File: config.mk
export PLATFORM = asap7
export DESIGN_NAME = settle_counter
export DESIGN_NICKNAME = d
export VERILOG_FILES = /design/src/rtl/settle_counter.sv
export SDC_FILE = /design/constraint.sdc
export NUM_CORES = 1
export LEC_CHECK = 0
export ABC_AREA = 1
export BUFFER_PORTS_ARGS = -buffer_cell BUFx2_ASAP7_75t_R
export CAP_MARGIN = 0
export CORE_AREA = 1 1 5.6 5.8
export CORNER = BC
export DETAILED_ROUTE_END_ITERATION = 7
export DIE_AREA = 0 0 6.6 6.8
export PLACE_DENSITY = 0.75
export SLEW_MARGIN = 40
export SYNTH_ARGS = -nofsm -noshare
export SYNTH_HDL_FRONTEND = slang
export SYNTH_SLANG_ARGS = --single-unit
export TNS_END_PERCENT = 1
File: constraint.sdc
# times in ps, capacitances in fF
create_clock -name clk -period 200 [get_ports clk]
set_clock_uncertainty 5 [all_clocks]
set_input_delay 60 -clock clk [delete_from_list [all_inputs] [get_ports clk]]
set_output_delay 60 -clock clk [all_outputs]
set_load 10 [all_outputs]
File: src/rtl/settle_counter.sv
// Loadable down-counter; last is high while the count sits at 1.
module settle_counter #(
  parameter int W = 8
) (
  input  logic         clk,
  input  logic         rst_n,
  input  logic         load,
  input  logic         en,
  input  logic [W-1:0] load_value,
  output logic         last
);

  logic [W-1:0] count_reg;

  always_ff @(posedge clk or negedge rst_n) begin
    if (!rst_n) begin
      count_reg <= '0;
    end else if (load) begin
      count_reg <= load_value;
    end else if (en && count_reg != '0) begin
      count_reg <= count_reg - 1'b1;
    end
  end

  assign last = (count_reg == W'(1));

endmodule

==> results of run 1 <==
-- layout make-up --
| type | count | share of cell area [%] |
|---|---|---|
| Multi-Input combinational cell | 56 | 45.1 |
| Sequential cell | 8 | 23.2 |
| Timing Repair Buffer | 25 | 15.9 |
| Tap cell | 34 | 7.57 |
| Inverter | 11 | 3.90 |
| Tie cell | 8 | 2.67 |
| Clock buffer | 3 | 1.67 |
-- layer usage --
layer / routed length [µm] / up-vias
M3: 80 / 41
M7: 0 / -
M1: - / 308
M2: 65 / 385
M4: 17 / 9
M5: 8 / 0
M6: 0 / 0
-- critical path, delay by kind of cell (launching register included) --
kind,cells,cell delay (ps)
simple gates,2,40
buf+inv,2,27
flops,1,44
-- synthesized netlist by cell type, drive strengths merged --
library cell | number | area, µm²
NOR2 | 6 | 0.583
AO21 | 4 | 0.350
OAI21 | 6 | 0.700
AND5 | 1 | 0.117
AOI21 | 9 | 1.05
NAND2 | 13 | 1.25
NAND3 | 1 | 0.160
INV | 11 | 0.510
OR2 | 1 | 0.0875
TIEHI | 1 | 0.0437
OA21 | 3 | 0.306
OAI22 | 2 | 0.292
AND2 | 9 | 0.787
BUF | 3 | 0.365
XOR2 | 1 | 0.160
DFFASRHQN | 8 | 3.03
-- repair_timing --
action,in CTS,in global routing
endpoints found under the setup margin,1,1
gates resized for setup,4,0
pin swaps,4,4
setup buffers,2,2
-- worst paths after layout --
kind	endpoint	from	slack (ps)	cells past startpoint
hold reg to reg	count_reg[2]$_DFFE_PN0P_	count_reg[2]$_DFFE_PN0P_	48	2
min in group clk	count_reg[5]$_DFFE_PN0P_	load_value[5]	43	3
hold / removal	count_reg[1]$_DFFE_PN0P_	rst_n	24	1
setup reg to reg	count_reg[7]$_DFFE_PN0P_	count_reg[3]$_DFFE_PN0P_	14	9
setup / recovery	last	count_reg[2]$_DFFE_PN0P_	-5	4
max in group asynchronous	count_reg[4]$_DFFE_PN0P_	rst_n	155	1
-- cell usage in the layout, fill, tap and decap left out --
master and n:
AND2x2 8, AND2x4 1, AND5x1 1, AO21x1 4, AOI21x1 9, BUFx2 14
BUFx3 13, BUFx6f 1, DFFASRHQNx1 8, INVx1 10, INVx3 1, NAND2x1 11
NAND2x2 2, NAND3x1 1, NOR2x1 5, NOR2x2 1, OA21x2 3, OAI21x1 6
OAI22x1 2, OR2x2 1, TIEHIx1 8, XOR2x2 1
-- cells by family (layout without fill, tap and decap cells) --
group	Yosys count	after routing
AND/OR/NAND/NOR	31	31
XOR/XNOR	1	1
other	1	8
buffers and inverters	14	39
AO/OA/AOI/OAI	24	24
flip-flops	8	8
-- report_power, final --
part | switching, µW | internal, µW
Sequential | 7.57 | 60.4
Clock | 19.5 | 20.0
Combinational | 49.0 | 45.7
Total | 76.1 | 126
-- stage by stage --
step,util [%],area [µm²]
floorplan,-,10.1
global placement,59.5,12.4
detailed placement,59.5,12.4
CTS,62.0,12.9
global route,62.9,13.1
finish,62.9,13.1
==> results.md, run 1 <==
- Fin nets: 125
- Worst-path clk slew: 11 ps
- GRT M2 Usage: 11.9%
- Fin Setup TNS: -5.39 ps
- Placed wire-length estimate: 143 µm
- Multi-input gate area: 5.90 µm²
- Vias per cell: 5.12
- Least-Margin Pin Slew: 38.7 ps
- Port bufs: 12
- Layout Cells excl Fill: 145
- Hold buffer count at CTS: 0
- Total congestion overflow: 0
- Root buffer cell: BUFx2
- Total CTS buffers: 3
- Max stage delay cell, worst path: DFFASRHQNx1
- Fin crit share: 103%
- Synth warnings: 1
- Area Overhead vs Synth: 33.6%
- Worst-Skew Late Latency: 27 ps
- Register area: 3.03 µm²
- Slew Viols, Final: 0
- Simple-Gate Fraction of Synth Area: 30.5%
- Status: finished, violations left
- Busiest layer in global routing: M2
- Initial Util: 47.1%
- Overall power: 202 µW
- Max FO, Critical Path: 2
- Die ar.: 44.9 µm²
- PwrDens: 15,400 nW/µm²
- IO Pins: 13
- Crit path capture type: output port
- Netlist Area Pre-Place: 9.80 µm²
- ANT nets after route: 0
- Largest register FFs: 8
- Drt first pass iters: 2
- Hold Vio Cnt, Final: 0
- Mapped Cells: 79
- Htree depth: 1
- Final min period: 205 ps
- Worst setup path class: reg -> out
- Synth Register Bits: 8
- Area share of fa/ha/maj cells after synthesis: 0%
- Synth cell types: 20
- Unrepaired setup endpoints after global routing: true
- Placed Cells: 138
- Seq/Total Area, Yosys: 31.0%
- CTS sink cnt: 8
- DRC Markers: 0
- Max incr delay on CP: 44 ps
- Failing checks: negative setup slack
- Worst min-delay path class: in -> async
- Data required, critical path: 135 ps
- CP arrival: 140 ps
- Largest net degree at the start of global routing: 9
- Pleak: 0.00695 µW
- First-pass GRT wire length: 295 µm
- Pre-CTS WS: 14.6 ps
- Share of cells above drive strength 1: 41.4%
- Max-slew headroom: 87.9%
- M3 Use GR: 10.3%
- GP Congestion: 0.459
- CTS Buffer Depth: 2
- Routed len/inst: 1.19 µm
- Max-cap violations: 0
- Vias in the first global route: 715
- TritonCTS clock tree: built
- M4 usage: 1.81%
- Total length of routed wires: 172 µm
- Xor/xnor cell area share of the yosys netlist: 1.64%
- Main combinational cell family by area after synthesis: simple AND/OR/NAND/NOR gates
- Complex-gate fraction of the synthesized area: 27.5%
- Die Wd: 6.60 µm
- Fill count: 122
- Achievable Freq: 4.87 GHz
- Syn_area_per_cell: 0.124 µm²
- Die H: 6.80 µm
- N_diodes: 0
- Total number of vias: 743
- 1st-iter DRT viols: 20
- Worst hold slack: 24.2 ps
- Final setup viols: 1
- Final WS setup: -5.39 ps
- Cell breakdown of the critical path: NAND2x1 -> INVx1 -> AND5x1 -> BUFx6f
- Rows: 17
- Global Route Usage Sum: 5.55%
- Worst VDD drop: 3660 µV
- Critical Path Start Type: register
- Core ar.: 20.8 µm²
Power figures use the tool's default switching activity.
==> run 2, diff against run 1 <==
--- a/config.mk
+++ b/config.mk
@@ -12,7 +12,7 @@
 export CORNER = BC
 export DETAILED_ROUTE_END_ITERATION = 7
 export DIE_AREA = 0 0 6.6 6.8
-export PLACE_DENSITY = 0.75
+export PLACE_DENSITY = 0.66
 export SLEW_MARGIN = 40
 export SYNTH_ARGS = -nofsm -noshare
 export SYNTH_HDL_FRONTEND = slang
==> run 2 against run 1 <==
  * Global-route usage is essentially flat
  * Via count grew 4.4%
  * Final cell count shrank 1.4%
  * Clock power is essentially flat
  * Clock-buffer cell count is the same
  * Non-clock buffer count shrank 2
  * Combinational power shrank 2%
  * Critical path type unchanged
  * The flow still finishes with violations (negative setup slack)
  * Worst hold slack gained 0.40 ps
  * Fmax shrank 0.17%
==> results.md, run 2 (synthesis results as in run 1) <==
- Status: finished, violations left
- Failing checks: negative setup slack
- Final WS setup: -5.75 ps
- Total number of vias: 776
- Multi-input gate area: 5.90 µm²
- Die ar.: 44.9 µm²
- Fin Setup TNS: -5.75 ps
- Die Wd: 6.60 µm
- First-pass GRT wire length: 298 µm
- Htree depth: 1
- Hold buffer count at CTS: 0
- Achievable Freq: 4.86 GHz
- Pleak: 0.00678 µW
- Most common cell after layout, fill and taps aside: BUFx2
- Share of cells above drive strength 1: 40.4%
- Routed len/inst: 1.22 µm
- Final min period: 206 ps
- Fin nets: 123
- Worst min-delay path class: in -> async
- Total CTS buffers: 3
- Max-slew headroom: 82.9%
- Max incr delay on CP: 44 ps
- Global Route Usage Sum: 5.53%
- Unrepaired setup endpoints after global routing: true
- Vias per cell: 5.43
- Max stage delay cell, worst path: DFFASRHQNx1
- Overall power: 200 µW
- TritonCTS clock tree: built
- Die H: 6.80 µm
- Fill count: 122
- Initial Util: 47.1%
- Port bufs: 12
- Core ar.: 20.8 µm²
- DRC Markers: 0
- Slew Viols, Final: 0
- Largest net degree at the start of global routing: 9
- Largest register FFs: 8
- Root buffer cell: BUFx2
- GP Congestion: 0.496
- Worst hold slack: 24.6 ps
- Hold Vio Cnt, Final: 0
- PwrDens: 15,500 nW/µm²
- CP arrival: 141 ps
- N_diodes: 0
- Final setup viols: 1
- Critical Path Start Type: register
- Data required, critical path: 135 ps
- 1st-iter DRT viols: 0
- Total congestion overflow: 0
- Commonest cells after routing, fill and taps aside: BUFx2 (14), NAND2x1 (11), BUFx3 (11), INVx1 (10), AOI21x1 (9)
- Placed wire-length estimate: 141 µm
- Vias in the first global route: 718
- Pre-CTS WS: 11.7 ps
- Register area: 3.03 µm²
- Worst-Skew Late Latency: 28 ps
- Fin crit share: 103%
- CTS sink cnt: 8
- Area Overhead vs Synth: 31.8%
- Least-Margin Pin Slew: 54.8 ps
- Total length of routed wires: 174 µm
- CTS Buffer Depth: 2
- IO Pins: 13
- Worst VDD drop: 3480 µV
- Crit path capture type: output port
- Max-cap violations: 0
- Cell breakdown of the critical path: NAND2x1 -> INVx1 -> AND5x1 -> BUFx6f
- Max FO, Critical Path: 2
- Rows: 17
- Worst-path clk slew: 11 ps
- Worst setup path class: reg -> out
- Drt first pass iters: 1
- ANT nets after route: 0
==> run 2: area by class of cell <==
type / instances / area share (%)
multi-input combinational: 56 / 45.7
sequential: 8 / 23.5
timing repair buffer: 23 / 14.8
tap: 34 / 7.67
inverter: 11 / 3.95
tie: 8 / 2.71
clock buffer: 3 / 1.69
==> run 2: per-layer routing <==
layer  global-route usage [%]  vias up  wire, µm
M7                          0        -         0
M4                       1.91        7        15
M5                       3.42        0         7
M6                          0        0         0
M2                       11.5      434        70
M3                       10.5       31        81
M1                          -      304         -
==> run 2: metrics by stage <==
step | util, % | area [µm²] | std cells
CTS | 62.0 | 12.9 | 143
global route | 62.0 | 12.9 | 143
detailed placement | 58.7 | 12.2 | 136
floorplan | - | 10.1 | 86
global placement | 58.7 | 12.2 | 136
finish | 62.0 | 12.9 | 143
==> run 2: timing repair <==
action                                  CTS  global route
endpoints found under the setup margin    1             1
setup buffers                             4             0
hold endpoints to repair                  0             0
pin swaps                                 4             0
gates resized for setup                   4             0
==> run 2: critical path, delay by kind of cell (launching register included) <==
kind          cells  cell delay, ps
buf+inv           2              27
flops             1              44
simple gates      2              42
==> run 2: power by group <==
part | total (µW) | leakage, µW | switching [µW] | internal [µW]
clock | 39.3 | 0.000130 | 19.3 | 20.0
sequential | 68.0 | 0.000946 | 7.68 | 60.4
combinational | 93.1 | 0.00570 | 48.9 | 44.2
==> run 2: worst paths after layout <==
kind | cells past startpoint | end | slack (ps) | startpoint
setup / recovery | 4 | last | -6 | count_reg[3]$_DFFE_PN0P_
setup reg to reg | 9 | count_reg[0]$_DFFE_PN0P_ | 6 | count_reg[5]$_DFFE_PN0P_
min in group clk | 3 | count_reg[5]$_DFFE_PN0P_ | 43 | load_value[5]
hold reg to reg | 2 | count_reg[2]$_DFFE_PN0P_ | 49 | count_reg[2]$_DFFE_PN0P_
hold / removal | 1 | count_reg[5]$_DFFE_PN0P_ | 25 | rst_n
max in group asynchronous | 1 | count_reg[3]$_DFFE_PN0P_ | 155 | rst_n
==> run 3, diff against run 2 <==
--- a/config.mk
+++ b/config.mk
@@ -8,10 +8,10 @@
 export ABC_AREA = 1
 export BUFFER_PORTS_ARGS = -buffer_cell BUFx2_ASAP7_75t_R
 export CAP_MARGIN = 0
-export CORE_AREA = 1 1 5.6 5.8
+export CORE_AREA = 1.5 1.5 6.1 6.3
 export CORNER = BC
 export DETAILED_ROUTE_END_ITERATION = 7
-export DIE_AREA = 0 0 6.6 6.8
+export DIE_AREA = 0 0 7.6 7.8
 export PLACE_DENSITY = 0.66
 export SLEW_MARGIN = 40
 export SYNTH_ARGS = -nofsm -noshare
==> run 3 against run 2 <==
  * The run still ends with negative setup slack unresolved
  * Register-to-register slack barely moved
  * First-iteration DRC count rose by 3
  * Utilization rose by 2.1 points
  * Wire length rose by 9.2%
  * Combinational power rose by 6.4%
  * Critical path type unchanged
  * Critical endpoint unchanged
  * Largest power group unchanged
  * Highest routed layer unchanged
==> results.md, run 3 (synthesis results as in run 1) <==
- Max FO, Critical Path: 2
- Fin nets: 126
- CTS sink cnt: 8
- Core ar.: 20.8 µm²
- 1st-iter DRT viols: 3
- Worst hold slack: 24.2 ps
- Largest register FFs: 8
- Commonest cells after routing, fill and taps aside: BUFx2 (14), BUFx3 (14), NAND2x1 (11), INVx1 (10), AOI21x1 (9)
- Max-slew headroom: 83.7%
- Achievable Freq: 4.95 GHz
- Critical Path Start Type: register
- Vias per cell: 5.16
- Die H: 7.80 µm
- Pleak: 0.00707 µW
- Status: finished, violations left
- Final WS setup: -2.18 ps
- Slew Viols, Final: 0
- Initial Util: 47.1%
- Overall power: 206 µW
- Psw: 77.9 µW
- CP arrival: 137 ps
- Int Power: 128 µW
- M3 Wirelength: 93 µm
- GP Congestion: 0.507
- Data required, critical path: 135 ps
- Port bufs: 12
- Clock Power Share: 19.2%
- Fin crit share: 101%
- Worst-path clk slew: 11 ps
- Combinational power share: 48.2%
- Final setup viols: 1
- Hold Vio Cnt, Final: 0
- N_diodes: 0
- Wire length on M2: 74 µm
- Fin Setup TNS: -2.18 ps
- Vias in the first global route: 753
- PwrDens: 15,400 nW/µm²
- Power share of the sequential group: 32.6%
- DRC Markers: 0
- Worst VDD drop: 3200 µV
- Global Route Usage Sum: 4.35%
- Htree depth: 1
- Rows: 17
- Area Overhead vs Synth: 36.3%
- Routed wl M4: 18 µm
- Total number of vias: 754
- Failing checks: negative setup slack
- TritonCTS clock tree: built
- Total congestion overflow: 0
- Switching part of the total power: 37.9%
- Final min period: 202 ps
- Unrepaired setup endpoints after global routing: true
- Largest net degree at the start of global routing: 9
- Routed len/inst: 1.30 µm
- Root buffer cell: BUFx2
- ANT nets after route: 0
- Worst setup path class: reg -> out
- Worst min-delay path class: in -> async
- Share of cells above drive strength 1: 42.9%
- Die ar.: 59.3 µm²
- Worst-Skew Late Latency: 27 ps
- Total length of routed wires: 190 µm
- Worst reg2reg path depth: 9
- IO Pins: 13
- Placed wire-length estimate: 153 µm
- Least-Margin Pin Slew: 52.1 ps
- Max-cap violations: 0
- Crit path capture type: output port
- CTS Buffer Depth: 2
- Die Wd: 7.60 µm
- Drt first pass iters: 2
- Hold buffer count at CTS: 0
- Total CTS buffers: 3
- First-pass GRT wire length: 332 µm
## run 3: cell types whose count changed in the layout (fill, tap and decap cells not counted)
cell / before / now
AND5x1: 1 / 0
AND5x2: 0 / 1
BUFx3: 11 / 14
## run 3: power by group through the flow
stage | registers [µW] | logic [µW] | clock network, µW
6_report | 67.2 | 99.1 | 39.5
5_1_grt | 67.8 | 104 | 42.6
4_1_cts | 67.2 | 97.7 | 39.4
3_5_place_dp | 68.9 | 85.2 | 0
3_3_place_gp | 68.5 | 84.9 | 0
2_1_floorplan | 70.6 | 66.7 | 0
## run 3: final timing paths
| path | endpoint | slack (ps) | from |
|---|---|---|---|
| max in group asynchronous | count_reg[5]$_DFFE_PN0P_ | 155 | rst_n |
| min reg2reg | count_reg[2]$_DFFE_PN0P_ | 50 | count_reg[2]$_DFFE_PN0P_ |
| max | last | -2 | count_reg[7]$_DFFE_PN0P_ |
| max reg2reg | count_reg[0]$_DFFE_PN0P_ | 7 | count_reg[7]$_DFFE_PN0P_ |
| min | count_reg[3]$_DFFE_PN0P_ | 24 | rst_n |
| min in group clk | count_reg[5]$_DFFE_PN0P_ | 44 | load_value[5] |
## run 3: timing repair
action	in CTS	in global routing
resized for setup	5	0
pin swaps	4	2
setup endpoints to repair	1	1
setup buffers	6	1
## run 3: worst max-delay path: stages (launching register included)
cell and delay (ps):
DFFASRHQNx1 45, NAND2x1 10, INVx1 9, AND5x2 27, BUFx6f 17
## run 3: layout make-up
| class | instances | area, µm² |
|---|---|---|
| clock buffers | 3 | 0.219 |
| fillers | 135 | 7.46 |
| repair buffers | 26 | 2.17 |
| flip-flops and latches | 8 | 3.03 |
| inverters | 11 | 0.510 |
| tie cells | 8 | 0.350 |
| well taps | 34 | 0.991 |
| multi-input cells | 56 | 6.08 |
## run 3: metrics by stage
step	area, µm²	utilization (%)	worst slack [ps]	instances
6_report	13.4	64.1	-2.18	146
3_5_place_dp	12.2	58.7	11.9	136
2_1_floorplan	10.1	-	1.63	86
3_3_place_gp	12.2	58.7	13.1	136
4_1_cts	13.3	63.7	-2.01	145
5_1_grt	13.4	64.1	-7.54	146
## run 3: metal layers
layer  part of all wire [%]  up-vias  global-route usage [%]
M7                        0        -                       0
M6                        0        0                       0
M5                      1.6        0                    1.23
M4                      9.5        6                    1.58
M3                       49       32                    8.87
M2                       39      406                    9.42
M1                        -      310                       -
